### src/rtl/metaballs_vga_out.sv
// VGA output stage for the metaballs renderer: aligns syncs/blanking to the pixel
// pipeline, maps 2-bit intensity through a frame-synchronous cycling palette.
module metaballs_vga_out #(
    parameter int unsigned SYNC_DELAY     = 2,
    parameter int unsigned PALETTE_FRAMES = 32
) (
    input  logic       clk_50mhz,
    input  logic       reset_n,
    input  logic       h_sync,
    input  logic       v_sync,
    input  logic       display,
    input  logic [1:0] pix,
    input  logic       cycle_en,
    input  logic       palette_step,
    output logic [1:0] vga_r,
    output logic [1:0] vga_g,
    output logic [1:0] vga_b,
    output logic       vga_hsync,
    output logic       vga_vsync,
    output logic [1:0] palette_idx
);

    localparam logic [7:0] CntMax = 8'(PALETTE_FRAMES - 1);

    logic hs_dly, vs_dly, de_dly;

    generate
        if (SYNC_DELAY == 0) begin : g_nodly
            assign hs_dly = h_sync;
            assign vs_dly = v_sync;
            assign de_dly = display;
        end else begin : g_dly
            logic [SYNC_DELAY-1:0] hs_pipe_q, vs_pipe_q, de_pipe_q;

            always_ff @(posedge clk_50mhz or negedge reset_n) begin
                if (!reset_n) begin
                    hs_pipe_q <= '1;
                    vs_pipe_q <= '1;
                    de_pipe_q <= '0;
                end else begin
                    hs_pipe_q[0] <= h_sync;
                    vs_pipe_q[0] <= v_sync;
                    de_pipe_q[0] <= display;
                    for (int i = 1; i < SYNC_DELAY; i++) begin
                        hs_pipe_q[i] <= hs_pipe_q[i-1];
                        vs_pipe_q[i] <= vs_pipe_q[i-1];
                        de_pipe_q[i] <= de_pipe_q[i-1];
                    end
                end
            end

            assign hs_dly = hs_pipe_q[SYNC_DELAY-1];
            assign vs_dly = vs_pipe_q[SYNC_DELAY-1];
            assign de_dly = de_pipe_q[SYNC_DELAY-1];
        end
    endgenerate

    logic       vs_in_q;
    logic [7:0] frame_cnt_q, frame_cnt_d;
    logic [1:0] idx_q, idx_d;
    logic       pend_q, pend_d;
    logic       frame_tick;
    logic       auto_adv;

    assign frame_tick = vs_in_q & ~v_sync;

    always_comb begin
        frame_cnt_d = frame_cnt_q;
        idx_d       = idx_q;
        pend_d      = pend_q;
        auto_adv    = 1'b0;
        if (frame_tick) begin
            // A step request landing on the tick cycle is consumed by this tick.
            pend_d = 1'b0;
            if (cycle_en) begin
                if (frame_cnt_q == CntMax) begin
                    frame_cnt_d = 8'd0;
                    auto_adv    = 1'b1;
                end else begin
                    frame_cnt_d = frame_cnt_q + 8'd1;
                end
            end
            if (auto_adv || pend_q || palette_step) begin
                idx_d = idx_q + 2'd1;
            end
        end else if (palette_step) begin
            pend_d = 1'b1;
        end
    end

    logic [5:0] lut_rgb;

    always_comb begin
        lut_rgb = 6'b00_00_00;
        case ({idx_q, pix})
            4'b00_01: lut_rgb = 6'b01_00_00;
            4'b00_10: lut_rgb = 6'b11_01_00;
            4'b00_11: lut_rgb = 6'b11_11_10;
            4'b01_01: lut_rgb = 6'b00_00_01;
            4'b01_10: lut_rgb = 6'b00_01_11;
            4'b01_11: lut_rgb = 6'b10_11_11;
            4'b10_01: lut_rgb = 6'b00_01_00;
            4'b10_10: lut_rgb = 6'b01_11_00;
            4'b10_11: lut_rgb = 6'b10_11_10;
            4'b11_01: lut_rgb = 6'b01_01_01;
            4'b11_10: lut_rgb = 6'b10_10_10;
            4'b11_11: lut_rgb = 6'b11_11_11;
            default:  lut_rgb = 6'b00_00_00;
        endcase
    end

    logic [5:0] rgb_q;
    logic       hsync_q, vsync_q;

    always_ff @(posedge clk_50mhz or negedge reset_n) begin
        if (!reset_n) begin
            vs_in_q     <= 1'b1;
            frame_cnt_q <= 8'd0;
            idx_q       <= 2'd0;
            pend_q      <= 1'b0;
            rgb_q       <= 6'd0;
            hsync_q     <= 1'b1;
            vsync_q     <= 1'b1;
        end else begin
            vs_in_q     <= v_sync;
            frame_cnt_q <= frame_cnt_d;
            idx_q       <= idx_d;
            pend_q      <= pend_d;
            rgb_q       <= de_dly ? lut_rgb : 6'd0;
            hsync_q     <= hs_dly;
            vsync_q     <= vs_dly;
        end
    end

    assign vga_r       = rgb_q[5:4];
    assign vga_g       = rgb_q[3:2];
    assign vga_b       = rgb_q[1:0];
    assign vga_hsync   = hsync_q;
    assign vga_vsync   = vsync_q;
    assign palette_idx = idx_q;

endmodule

### config.mk
export PLATFORM = ihp-sg13g2
export DESIGN_NAME = metaballs_vga_out
export DESIGN_NICKNAME = d
export VERILOG_FILES = /design/src/rtl/metaballs_vga_out.sv
export SDC_FILE = /design/constraint.sdc
export NUM_CORES = 1
export LEC_CHECK = 0
export ABC_AREA = 0
export BUFFER_PORTS_ARGS = -buffer_cell sg13g2_buf_2
export CAP_MARGIN = 20
export CORE_MARGIN = 20
export CORE_UTILIZATION = 40
export CTS_CLUSTER_SIZE = 5
export DETAILED_ROUTE_END_ITERATION = 7
export GPL_TIMING_DRIVEN = 0
export SYNTH_ARGS = -nofsm -noshare
export SYNTH_HDL_FRONTEND = slang
export SYNTH_SLANG_ARGS = --single-unit
### constraint.sdc
create_clock -name clk_50mhz -period 1.5 [get_ports clk_50mhz]
set_clock_uncertainty 0.15 [all_clocks]
set_input_delay 0.3 -clock clk_50mhz [delete_from_list [all_inputs] [get_ports clk_50mhz]]
set_output_delay 0.3 -clock clk_50mhz [all_outputs]
set_load 0.01 [all_outputs]
# Yosys cells after proc, flatten, opt, wreduce, memory -nomap -nowiden
# Memories as Yosys holds them, arrays and structs flattened.
# Index checks and enable logic that the tools add are counted.
# Widths: inputs -> output; s select.
[word_totals]
mem_bits_ro = 96
mem_count = 1
elab_cells = 28
output_inout_bits = 10
register_bits = 26
[mem_list]
columns = ["name", "depth", "word_bits", "rd", "rd_ports_with_merged_regs", "write_ports", "line_no", "source"]
rows = [
  ["(no name shown)", 16, 6, 1, 0, 0, "95", "case ({idx_q, pix})"],
]
[classes]
reduce_logical = 5
n_mux = 7
n_eq_ne = 1
bitwise = 2
n_addsub = 2
[ops]
columns = ["cell", "n"]
rows = [
  ["$add 8x1->8 const B", 1],
  ["$eq 8x5->1 const B", 1],
  ["$mux 8", 1],
  ["$mux 6", 1],
  ["$mux 1", 5],
  ["$reduce_and 2->1", 2],
  ["$add 2x1->2 const B", 1],
  ["$logic_or 1x1->1", 2],
  ["$reduce_bool 2->1", 1],
  ["$and 1x1->1", 1],
  ["$not 1->1", 1],
]

# Logic depth before layout (Yosys ltp)
# Gate-level depths: netlist of the first run.
[logic_depth]
word_depth = 7
mapped_depth = 4

# Worst setup path after synthesis of the first run
# OpenSTA, ideal clock, no wires.
[synth_timing]
path_kind = "input -> register"
start = "input port v_sync"
end = "register frame_cnt_q[7]"
t_required_ns = 1.228
path_slack_ns = 0.461
setup_time_ns = 0.122
path_stages = 4
arrival_ns = 0.766
n_path_buf = 0
path_cell_list = "nor2_2 -> and4_1 -> nand3_1 -> xnor2_1"
[synth_via]
elab_chain_cells = 3
[synth_lines]
columns = ["element", "line_no", "source"]
rows = [
  ["start, declared", "10", "input logic v_sync,"],
  ["$not 1->1", "65", "assign frame_tick = vs_in_q & ~v_sync;"],
  ["$and 1x1->1", "65", ""],
  ["$reduce_and 2->1 (no source line)", "n/a", ""],
  ["end signal, assigned", "126", "frame_cnt_q <= frame_cnt_d;"],
  ["end, declared", "59", "logic [7:0] frame_cnt_q, frame_cnt_d;"],
]
# Every way passes these cells.
# A chain may end at the register's enable or synchronous reset.

# Worst setup path after layout of the first run
[layout_timing]
start = "register frame_cnt_q[3]"
end = "register frame_cnt_q[6]"
[layout_via]
elab_chain_cells = 2
word_cells_on_any_way = 3
classes_between = "add/sub: 1; eq/ne: 1; mux: 1"
[layout_lines]
columns = ["element", "line_no", "source"]
rows = [
  ["$add 8x1->8 / $eq 8x5->1 (equally long branches)", "80, 76", ""],
  ["$mux 8 (*)", "76", "if (frame_cnt_q == CntMax) begin"],
]
# Every way passes the cells marked *; elsewhere a longest branch is shown, timed or not.

==> results of run 1 <==
[per-layer routing]
metal / vias to the layer above / GRT usage [%] / wire length (µm)
Metal1: 343 / - / -
Metal2: 255 / 8.36 / 1340
Metal3: 2 / 5.38 / 1130
Metal4: 0 / 0 / 6
Metal5: - / 0 / 0
[worst max-delay path by stage]
stage | from | end | slack (ps) | cells past startpoint
floorplan | v_sync | frame_cnt_q[7]$_DFFE_PN0P_ | 460 | 4
global placement | v_sync | frame_cnt_q[6]$_DFFE_PN0P_ | 310 | 5
detailed placement | v_sync | frame_cnt_q[5]$_DFFE_PN0P_ | 310 | 5
CTS | frame_cnt_q[2]$_DFFE_PN0P_ | frame_cnt_q[6]$_DFFE_PN0P_ | 420 | 4
global route | frame_cnt_q[3]$_DFFE_PN0P_ | palette_idx[0]$_DFFE_PN0P_ | 360 | 4
finish | frame_cnt_q[3]$_DFFE_PN0P_ | frame_cnt_q[6]$_DFFE_PN0P_ | 420 | 4
[cell type report]
cell class	count	area (µm²)	share of cell area [%]
Clock buffer	5	45.4	2.23
Clock inverter	3	16.3	0.804
Inverter	11	59.9	2.95
Multi-Input combinational cell	45	484	23.9
Sequential cell	25	1220	60.3
Timing Repair Buffer	23	200	9.83
[cell families after synthesis]
kind of cell | count (synthesis) | synth area share [%]
buffers and inverters | 11 | 3.38
flip-flops | 25 | 69.2
AND/OR/NAND/NOR | 25 | 13.4
AO/OA/AOI/OAI | 9 | 4.72
multiplexers | 1 | 1.03
XOR/XNOR | 10 | 8.21
[state kept, by name, indices dropped and copies added (netlist names)]
| register | flops |
|---|---|
| g_dly.vs_pipe_q | 2 |
| g_dly.de_pipe_q | 2 |
| g_dly.hs_pipe_q | 2 |
| vga_vsync | 1 |
| frame_cnt_q | 8 |
| palette_idx | 2 |
| rgb_q | 6 |
| vga_hsync | 1 |
| pend_q | 1 |
[critical path, cell delays in order (launching register included)]
cell and delay [ps]:
sg13g2_dfrbpq_1 220, sg13g2_and4_1 190, sg13g2_and4_1 190, sg13g2_and2_1 110, sg13g2_xor2_1 90
[synthesized netlist by cell type]
cell type         n
sg13g2_xor2_1     3
sg13g2_nand4_1    2
sg13g2_xnor2_1    7
sg13g2_nor2b_1    2
sg13g2_nand2_1    5
sg13g2_and3_1     1
sg13g2_mux2_1     1
sg13g2_nand3_1    3
sg13g2_and2_1     5
sg13g2_dfrbpq_1  25
sg13g2_nor2_1     3
sg13g2_o21ai_1    3
sg13g2_or4_1      1
sg13g2_a21oi_1    5
sg13g2_a22oi_1    1
sg13g2_nor2_2     1
sg13g2_inv_1     11
sg13g2_and4_1     2
[where the power goes]
part           internal, µW  switching (µW)
Sequential             1050            78.7
Clock                  73.1             136
Combinational           109            93.2
[layout by cell type (no fill, tap or decap)]
cell type         n
sg13g2_and2_1     5
sg13g2_nand3_1    3
sg13g2_and4_1     2
sg13g2_dfrbpq_1  25
sg13g2_a22oi_1    1
sg13g2_xnor2_1    7
sg13g2_xor2_1     3
sg13g2_o21ai_1    3
sg13g2_nand2_1    5
sg13g2_inv_1     14
sg13g2_mux2_1     1
sg13g2_or4_1      1
sg13g2_and3_1     1
sg13g2_buf_1      5
sg13g2_nor2_2     1
sg13g2_nor2_1     3
sg13g2_nand4_1    2
sg13g2_nor2b_1    2
sg13g2_buf_2     23
sg13g2_a21oi_1    5
[stage by stage]
step                      cell area [µm²]  hold slack, ps
after floorplan                      1770            33.6
after global placement               1930            33.9
after detailed placement             1970            34.2
after CTS                            2030            26.7
after global routing                 2030            9.50
final                                2030            35.6
==> impl.org, run 1 <==
** Final layout
- Layout area overhead :: 14.8%
- For this run, the post-layout net count is 120.
- Cells with a size suffix above 1 make up 21.4% of the layout.
- Number of standard cells in the final layout excluding fillers :: 112
- Fillers :: 230
- Utilization of the core after routing :: 50.7%
- Inserted Diodes :: 0

** CTS
- Counting along the longest clock path gives a buffer depth of 2.
- Once the clock tree was built, the setup fixing pass inserted 0 buffers.
- TritonCTS clock tree :: done
- Number of CTS-inserted buffers :: 5
- After clock tree synthesis, the repair step resized 0 gates.
- After clock tree synthesis, the clock-pin slew on the worst setup and hold paths is 80 ps.
- CTS HTree Levels :: 2
- TritonCTS Sinks :: 25
- The later pin in the worst-skew pair is clocked with a latency of 200 ps.
- Root Driver :: sg13g2_buf_2
- For this design, the CTS-stage hold fixing added 0 buffers.

** Yosys
- Synthesized net count :: 90
- Average cell area after synthesis :: 21.8 µm²
- After synthesis the netlist holds a flip-flop and latch count of 25.
- Share of synthesized area occupied by flip-flops and latches :: 69.2%
- In the synthesized netlist, the number of instances is 81.
- Leading cell types by total area after synthesis :: sg13g2_dfrbpq_1 (69%), sg13g2_xnor2_1 (5.7%), sg13g2_inv_1 (3.4%)
- Synthesis instantiated 18 different standard cells from the library.
- After synthesis, the largest area contributor takes up 69.2% of total cell area.
- The synthesized design spends more area on one cell type than any other, namely sg13g2_dfrbpq_1.
- Count of warnings emitted by yosys :: 1
- After synthesis the cells add up to 1770 µm².

** Critical path
- Reg-to-reg critical path endpoint :: frame_cnt_q[6]$_DFFE_PN0P_
- Critical setup path kind :: flip-flop to flip-flop
- The worst setup path is captured at a flip-flop.
- Data required, critical path :: 1430 ps
- Setup slack on the worst flop-to-flop path :: 420 ps
- Arrival @ worst endpoint :: 1000 ps
- In this run the worst path has a maximum fanout of 3.
- Measured in cells, the most critical reg-to-reg path has a length of 4.
- The worst setup path is launched from a flip-flop.
- Worst reg2reg path startpoint :: frame_cnt_q[3]$_DFFE_PN0P_

** Power
- Dividing total power by cell area gives a power density of 760 nW/µm².
- The worst-case IR drop observed on VDD is 7340 µV.
- Total Power :: 1540 µW
- Leakage :: 0.133 µW

** Timing
- Fmax :: 0.930 GHz
- Measured against its own limit, the worst slew margin works out to 91.4%.
- Final critical-path required period :: 1080 ps
- RSZ-0062 raised after global routing :: false
- Final WS setup :: 425 ps
- Max Transition Viols Final :: 0
- In the finished design, the share of the clock period the worst path needs comes to 71.7%.
- Slew at the pin with the worst max-slew slack :: 216 ps
- Setup Viol. Count Final :: 0
- The number of hold violations in the final report was 0.
- The max-fanout violation count is 0.
- For the final routed database, the setup TNS stands at 0 ps.

** Detailed routing
- Final wirelength :: 2480 µm
- Avg WL per Cell :: 22.2 µm
- Number of violations reported at the end of detailed-routing iteration 0 :: 33
- For this block, the via count after detailed routing is 600.
- Pre-Repair DR Iteration Count :: 4
- In this run the remaining antenna-violating nets after routing total 0.
- Routed via count divided by cell count :: 5.36
- In the routed design, unresolved DRC markers number 0.

** Floorplan
- Core footprint :: 4010 µm²
- Number of tap cells added at floorplan :: 0
- Chip height :: 107 µm
- Die Footprint :: 11300 µm²
- The die is 107 µm wide.
- The initial utilization of the core area, before any placement, comes to 44.2%.
- Top Ports :: 19
- Row generation in the floorplan step produced 16 rows.

** GRT
- Global routing used 3.34% of the available tracks across all layers.
- Global routing finished with a remaining overflow of 0.
- Entering global routing, the biggest net connects 9 pins.
- The via count of the first global-routing pass is 641.
- The initial antenna violation count is 0.
- The first global-routing pass estimated 3970 µm of wire.

** Hold path
- Counting instances, the worst hold path has a depth of 1.
- Sink of the worst hold path :: g_dly.de_pipe_q[0]$_DFF_PN0_
- Worst min path class :: input pin to flip-flop
- The worst hold path begins at display.

** Run
- Number of max-cap violations :: 0

** Place
- Number of cells in the design after placement :: 104
- Placer congestion estimate :: 0.471
- After legalization and detailed placement, the total HPWL measured 1990 µm.
- IO buf count :: 18
- Prior to clock tree synthesis, the placed netlist has a worst setup slack of 315 ps.

** Outcome
- Outcome :: complete, no violations
Power figures use the tool's default switching activity.
==> run 2, diff against run 1 <==
Clock period 1.5 ns to 1 ns, I/O delays scaled along.
==> impl.org, run 2 (synthesized netlist as in run 1, its figures left out) <==
** Outcome
- The flow ran to the end, but the final reports show violations.
- Violations in the final reports :: setup timing

** Timing
- RSZ-0062 raised after global routing :: true
- Fmax :: 0.957 GHz (+2.9%)
- The number of failing setup endpoints in the final timing report was 5 (+5).
- Number of hold-slack violations in the final timing report :: 0 (unchanged)
- The max-fanout violation count came to 0 (unchanged).
- Final critical-path required period :: 1040 ps (-30.3 ps)
- The final worst-path setup slack is -44.8 ps (-470 ps).
- The max-slew headroom at the worst pin was 90.7% (-0.68 points).
- The actual transition at the worst max-transition pin came to 234 ps (+17.1 ps).
- The number of pins with negative max-slew slack in the final report is 0 (unchanged).
- Final critical-path share of the clock period :: 104% (+33 points)

** Final layout
- Total number of nets in the final design :: 130 (+8.3%)
- Layout area overhead :: 21.1%
- Highest-count cells in the layout ignoring fill and taps :: sg13g2_buf_2 (23), sg13g2_dfrbpq_1 (19), sg13g2_inv_1 (14)
- Inserted Diodes :: 0 (unchanged)
- The flip-flop count of the largest register, all copies and words added is 8 (unchanged).
- Biggest registers after layout :: frame_cnt_q x8, rgb_q x6
- frame_cnt_q holds more flip-flops than any other register.
- Fraction of final layout cells with drive strength greater than 1 :: 25.4% (+4.0 points)
- Utilization of the core after routing :: 53.5% (+2.8 points)
- Most common cell after layout, fill and taps aside :: sg13g2_buf_2

** GRT
- Vias in the first global route :: 674 (+5.1%)
- The overflow left after global routing came to 0 (unchanged).
- Number of antenna violations at the first check in global routing :: 0 (unchanged)
- The maximum number of pins on one net before global-route repair came to 9 (unchanged).
- Wire length of the first global-routing pass :: 4150 µm (+4.4%)
- Overall fraction of global-route tracks in use :: 3.56% (+0.22 points)

** Hold path
- For hold timing, the worst endpoint is rgb_q[5]$_DFF_PN0_.
- Worst hold path startpoint :: pix[1]
- The hold path depth is 3 (+2).
- In this run the worst hold path is classified as input pin to flip-flop.

** CTS
- Number of buffers on the longest clock path :: 2 (unchanged)
- TritonCTS clock tree :: done
- The deepest level of the CTS H-tree came to 2 (unchanged).
- Clock-pin slew of the registers on the worst-case setup and hold paths :: 70 ps (about the same)
- Clock Latency Late Sink :: 200 ps (about the same)
- Clock tree synthesis selected as its root buffer the cell sg13g2_buf_2.
- The number of clock buffers inserted by TritonCTS is 5 (unchanged).
- The clock net sink count was 25 (unchanged).

** Power
- Internal portion of total power :: 1910 µW (+55%)
- Leakage :: 0.127 µW (-4.7%)
- Power share of the clock group :: 13.2% (-0.3 points)
- Ratio of total power to cell area :: 1110 nW/µm² (+46%)
- Part of the total power dissipated in combinational logic :: 15.3% (+2.2 points)
- The switching power was 474 µW (+54%).
- Total Power :: 2380 µW (+54%)
- Max IR drop VDD :: 6440 µV (-12%)
- Switch share :: 19.9% (-0.046 points)
- Reg power frac :: 71.5% (-1.8 points)

** Floorplan
- The cell row count came to 16 (unchanged).
- The area inside the core boundary is 4010 µm² (unchanged).
- Width of the die :: 107 µm (unchanged)
- Starting utilization of the core area :: 44.2% (unchanged)
- Die Footprint :: 11300 µm² (unchanged)
- Chip height :: 107 µm (unchanged)
- Number of tap cells added at floorplan :: 0 (unchanged)
- Top Ports :: 19 (unchanged)

** Critical path
- The worst setup path is captured at a flip-flop.
- Critical path startpoint :: frame_cnt_q[0]$_DFFE_PN0P_
- Critical-path cell with the highest stage delay :: sg13g2_dfrbpq_2
- In this run the critical register-to-register path is launched from frame_cnt_q[0]$_DFFE_PN0P_.
- Walking the worst path, the cells encountered are and4_1 > and4_1 > nand3_1 > xnor2_1.
- Highest net fanout along the worst path :: 3 (unchanged)
- Crit path launch type :: flip-flop
- Critical setup path kind :: flip-flop to flip-flop
- The maximum cell stage delay along the critical path is 210 ps (about the same).
- The worst reg-to-reg path cell count came to 4 (unchanged).
- The critical path data required time was 940 ps (-490 ps).
- Most used cell along the critical path :: sg13g2_and4_1
- The minimum setup slack among reg-to-reg paths is -40 ps (-470 ps).
- In this run the critical register-to-register path is captured at frame_cnt_q[7]$_DFFE_PN0P_.
- The arrival time of the worst setup path is 980 ps (-20 ps).

** Detailed routing
- Avg WL per Cell :: 22.2 µm (+0.27%)
- Number of violations reported at the end of detailed-routing iteration 0 :: 26 (-21%)
- The number of nets still failing antenna checks after routing came to 0 (unchanged).
- The number of remaining DRC errors was 0 (unchanged).
- Final wirelength :: 2710 µm (+9.2%)
- The via count of the routed design was 655 (+9.2%).
- The first-pass iteration count of the detailed router came to 4 (unchanged).
- The via count normalized by instance count was 5.37 (+0.22%).

** Run
- Number of max-cap violations :: 0 (unchanged)

** Place
- The HPWL after detailed placement came to 1900 µm (-4.4%).
- Placer congestion estimate :: 0.469 (-0.26%)
- The count of input and output buffers was 18 (unchanged).
run 2: routing by layer:
layer | track usage [%] | routed length, µm
Metal5 | 0 | 0
Metal3 | 5.83 | 1200
Metal4 | 0 | 89
Metal2 | 8.76 | 1420
run 2: how the worst max path moves through the flow:
stage	slack [ps]	to
floorplan	7	frame_cnt_q[6]$_DFFE_PN0P_
CTS	-50	frame_cnt_q[6]$_DFFE_PN0P_
finish	-40	frame_cnt_q[7]$_DFFE_PN0P_
global route	-100	frame_cnt_q[7]$_DFFE_PN0P_
detailed placement	-120	frame_cnt_q[5]$_DFFE_PN0P_
global placement	-90	frame_cnt_q[5]$_DFFE_PN0P_
run 2: critical path: cells and delay by family, from the launching register on:
family,cells,cell delay (ps)
and+or+nand+nor,3,470
DFF,1,210
xor gates and xnor gates,1,110
run 2: power groups by stage:
stage / registers [µW] / clock network, µW / logic, µW
after floorplan: 1710 / 0 / 168
after global placement: 1710 / 0 / 296
after detailed placement: 1720 / 0 / 308
after CTS: 1700 / 324 / 352
after global routing: 1720 / 369 / 405
final: 1700 / 315 / 364
run 2: per-stage QoR:
stage | worst slack (ps) | hold WS, ps | instance area [µm²] | setup TNS [ps] | instances
final | -44.8 | 42.1 | 2140 | -114 | 122
after global routing | -104 | 22.4 | 2140 | -456 | 122
after CTS | -45.1 | 33.3 | 2130 | -99.2 | 121
after detailed placement | -124 | 34.2 | 1970 | -467 | 104
after global placement | -90.8 | 34.2 | 1930 | -352 | 99
after floorplan | 6.59 | 33.6 | 1770 | 0 | 81
run 2: area by class of cell:
type | instances | area (µm²)
clock buffer | 5 | 45.4
timing repair buffer | 33 | 299
sequential | 25 | 1240
multi-input combinational | 45 | 486
inverter | 11 | 59.9
clock inverter | 3 | 16.3
fill | 227 | 1860
run 2: what timing repair did:
item	CTS	global route
pin swaps	6	3
cloned	0	0
endpoints found under the setup margin	5	8
hold endpoints to repair	3	0
hold buffers	3	0
gates resized for setup	4	3
setup buffers	6	1
==> run 3, diff against run 2 <==
Settings changed: CELL_PAD_IN_SITES_DETAIL_PLACEMENT from default to 0, CELL_PAD_IN_SITES_GLOBAL_PLACEMENT from default to 2, CORE_UTILIZATION 40 to 37, PLACE_DENSITY_LB_ADDON from default to 0.1.
==> impl.org, run 3 (synthesized netlist as in run 1, its figures left out) <==
** Final layout
- Biggest registers after layout :: frame_cnt_q x8, rgb_q x6
- The final cell utilization of the core was 48.0% (-5.5 points).
- The area used by sequential logic in the layout is 1230 µm² (-0.29%).
- The number of inserted filler cells in the final layout is 268 (+18%).
- Total number of nets in the final design :: 126 (-3.1%)
- Highest-count cells in the layout ignoring fill and taps :: sg13g2_buf_2 (24), sg13g2_dfrbpq_1 (21), sg13g2_inv_1 (14)
- Area of the multi-input gates :: 490 µm² (+0.75%)
- Flip-flop count of the largest register after layout :: 8 (unchanged)
- Fraction of final layout cells with drive strength greater than 1 :: 26.3% (+0.86 points)
- Layout area overhead :: 19.6%
- Inserted Diodes :: 0 (unchanged)
- Biggest register :: frame_cnt_q
- Leaving out fill and tap cells, the most frequent cell in the layout is sg13g2_buf_2.

** GRT
- The via count of the first global-routing pass was 696 (+3.3%).
- Wire length of the first global-routing pass :: 4170 µm (+0.51%)
- The overflow left after global routing was 0 (unchanged).
- The total global-route track usage came to 3.23% (-0.32 points).
- Number of antenna violations at the first check in global routing :: 0 (unchanged)
- Pin count of the biggest net entering global routing :: 9 (unchanged)

** Hold path
- Worst min path class :: input pin to flip-flop
- The hold path depth is 3 (unchanged).
- Worst hold path startpoint :: pix[1]
- For hold timing, the worst endpoint is rgb_q[5]$_DFF_PN0_.

** Outcome
- Violations in the final reports :: setup timing
- Outcome :: complete, but fails checks

** Floorplan
- Die Footprint :: 11900 µm² (+5.0%)
- The number of placed I/O pins came to 19 (unchanged).
- The floorplan die width came to 109 µm (+2.5%).
- Chip height :: 109 µm (+2.5%)
- Number of tap cells added at floorplan :: 0 (unchanged)
- Number of standard-cell rows in the floorplan :: 17 (+1)
- The area inside the core boundary was 4410 µm² (+10%).
- The initial standard-cell utilization of the core came to 40.1% (-4.1 points).

** Timing
- The final worst-path setup slack was -52.2 ps (-7.38 ps).
- The max-fanout violation count is 0 (unchanged).
- RSZ-0062 raised after global routing :: true
- The number of failing setup endpoints in the final timing report is 5 (unchanged).
- The clock period minus final worst setup slack was 1050 ps (+7.38 ps).
- Slew at the pin with the worst max-slew slack :: 223 ps (-10.5 ps)
- The number of hold violations in the final report came to 0 (unchanged).
- Max Transition Viols Final :: 0 (unchanged)
- The max-slew headroom at the worst pin came to 91.1% (+0.42 points).
- The final critical-path share of the clock period came to 105% (+0.74 points).
- Fmax :: 0.950 GHz (-0.70%)
- The sum of negative setup slack is -173 ps (-59.5 ps).

** Critical path
- Crit path launch type :: flip-flop
- Critical path startpoint :: frame_cnt_q[3]$_DFFE_PN0P_
- Setup slack on the worst flop-to-flop path :: -50 ps (about the same)
- Arrival @ worst endpoint :: 980 ps (about the same)
- Worst reg2reg path startpoint :: frame_cnt_q[3]$_DFFE_PN0P_
- Critical setup path kind :: flip-flop to flip-flop
- The largest individual stage delay along the critical path comes from the cell sg13g2_dfrbpq_2.
- Walking the worst path, the cells encountered are and4_1 > nand4_1 > a21oi_1 > xnor2_1.
- Cells on worst reg2reg path :: 4 (unchanged)
- Crit path buffers/inverters :: 0 (unchanged)
- STA classifies the critical path endpoint as a flip-flop.
- The worst-path maximum fanout was 2 (-1).
- In this run the critical register-to-register path is captured at palette_idx[0]$_DFFE_PN0P_.
- Data required, critical path :: 920 ps (-20 ps)
- Crit path max-delay family :: simple AND/OR/NAND/NOR gates
- Delay of the slowest cell on the worst path :: 210 ps (about the same)

** CTS
- Number of CTS-inserted buffers :: 5 (unchanged)
- The number of buffers between clock root and the deepest sink came to 2 (unchanged).
- Clock-pin slew of the registers on the worst-case setup and hold paths :: 80 ps (about the same)
- TritonCTS clock tree :: done
- The clock net sink count is 25 (unchanged).
- The deepest level of the CTS H-tree is 2 (unchanged).
- The clock network latency to the later pin of the worst-skew pair was 200 ps (about the same).
- Root Driver :: sg13g2_buf_2

** Detailed routing
- The number of nets still failing antenna checks after routing came to 0 (unchanged).
- The Metal4 wirelength from detailed routing is 26 µm (-71%).
- Overall via count from detail_route :: 622 (-5.0%)
- The first-pass iteration count of the detailed router is 4 (unchanged).
- DRC violation count after routing :: 0 (unchanged)
- Wire length on Metal2 :: 1290 µm (-9.2%)
- The via count normalized by instance count is 5.27 (-1.8%).
- The total wirelength of the detailed-routed design is 2450 µm (-9.6%).
- The mean routed wirelength per cell is 20.8 µm (-6.5%).
- Number of violations reported at the end of detailed-routing iteration 0 :: 30 (+15%)
- Metal3 WL :: 1140 µm (-5.5%)

** Power
- The static leakage was 0.152 µW (+20%).
- The maximum VDD drop is 5010 µV (-22%).
- Ratio of total power to cell area :: 1110 nW/µm² (about the same)
- Total Power :: 2350 µW (-1.3%)

** Place
- The HPWL after detailed placement is 1820 µm (-4.3%).
- Pre-CTS setup slack :: -80.1 ps (+43.9 ps)
- The count of input and output buffers came to 18 (unchanged).
- The final RePlAce weighted congestion was 0.516 (+10%).

** Run
- Number of max-cap violations :: 0 (unchanged)
run 3: layout make-up:
type / instances / share of cell area, %
Timing Repair Buffer: 29 / 12.9
Sequential cell: 25 / 58.2
Clock buffer: 5 / 2.14
Clock inverter: 3 / 0.772
Inverter: 11 / 2.83
Multi-Input combinational cell: 45 / 23.2
run 3: layer usage:
metal	GRT usage [%]	up-vias	share of wire (%)
Metal3	5.65	4	46
Metal4	0	0	1.1
Metal1	-	356	-
Metal2	7.48	262	53
Metal5	0	-	0
run 3: worst register-to-register path: cells and delay by family, from the launching register on:
| kind | cells | stage delay [ps] |
|---|---|---|
| and+or+nand+nor | 2 | 330 |
| DFF | 1 | 210 |
| AOI/OAI and AO/OA | 1 | 130 |
| xor gates and xnor gates | 1 | 100 |
run 3: timing repair:
action	in CTS	in global routing
gates resized for setup	4	2
hold buffers	3	0
pin swaps	4	0
gates cloned	0	0
hold endpoints to repair	3	0
setup buffers	4	0
setup endpoints to repair	5	7
run 3: metrics by stage:
step           area, µm²  std cells  hold slack [ps]
6_report            2120        118             47.7
5_1_grt             2120        118             43.8
4_1_cts             2110        118             42.3
3_5_place_dp        1960        103             34.5
3_3_place_gp        1930         99             33.7
2_1_floorplan       1770         81             33.6
run 3: how the worst max path moves through the flow:
| stage | endpoint | slack (ps) | cells after the start |
|---|---|---|---|
| floorplan | frame_cnt_q[6]$_DFFE_PN0P_ | 7 | 4 |
| global placement | frame_cnt_q[5]$_DFFE_PN0P_ | -80 | 5 |
| detailed placement | frame_cnt_q[7]$_DFFE_PN0P_ | -80 | 5 |
| CTS | palette_idx[1]$_DFFE_PN0P_ | -60 | 4 |
| global route | palette_idx[0]$_DFFE_PN0P_ | -130 | 4 |
| finish | palette_idx[0]$_DFFE_PN0P_ | -50 | 4 |
run 3: power by group:
part	switching [µW]	internal, µW
sequential	96.5	1590
clock	199	109
combinational	163	191
total	458	1890
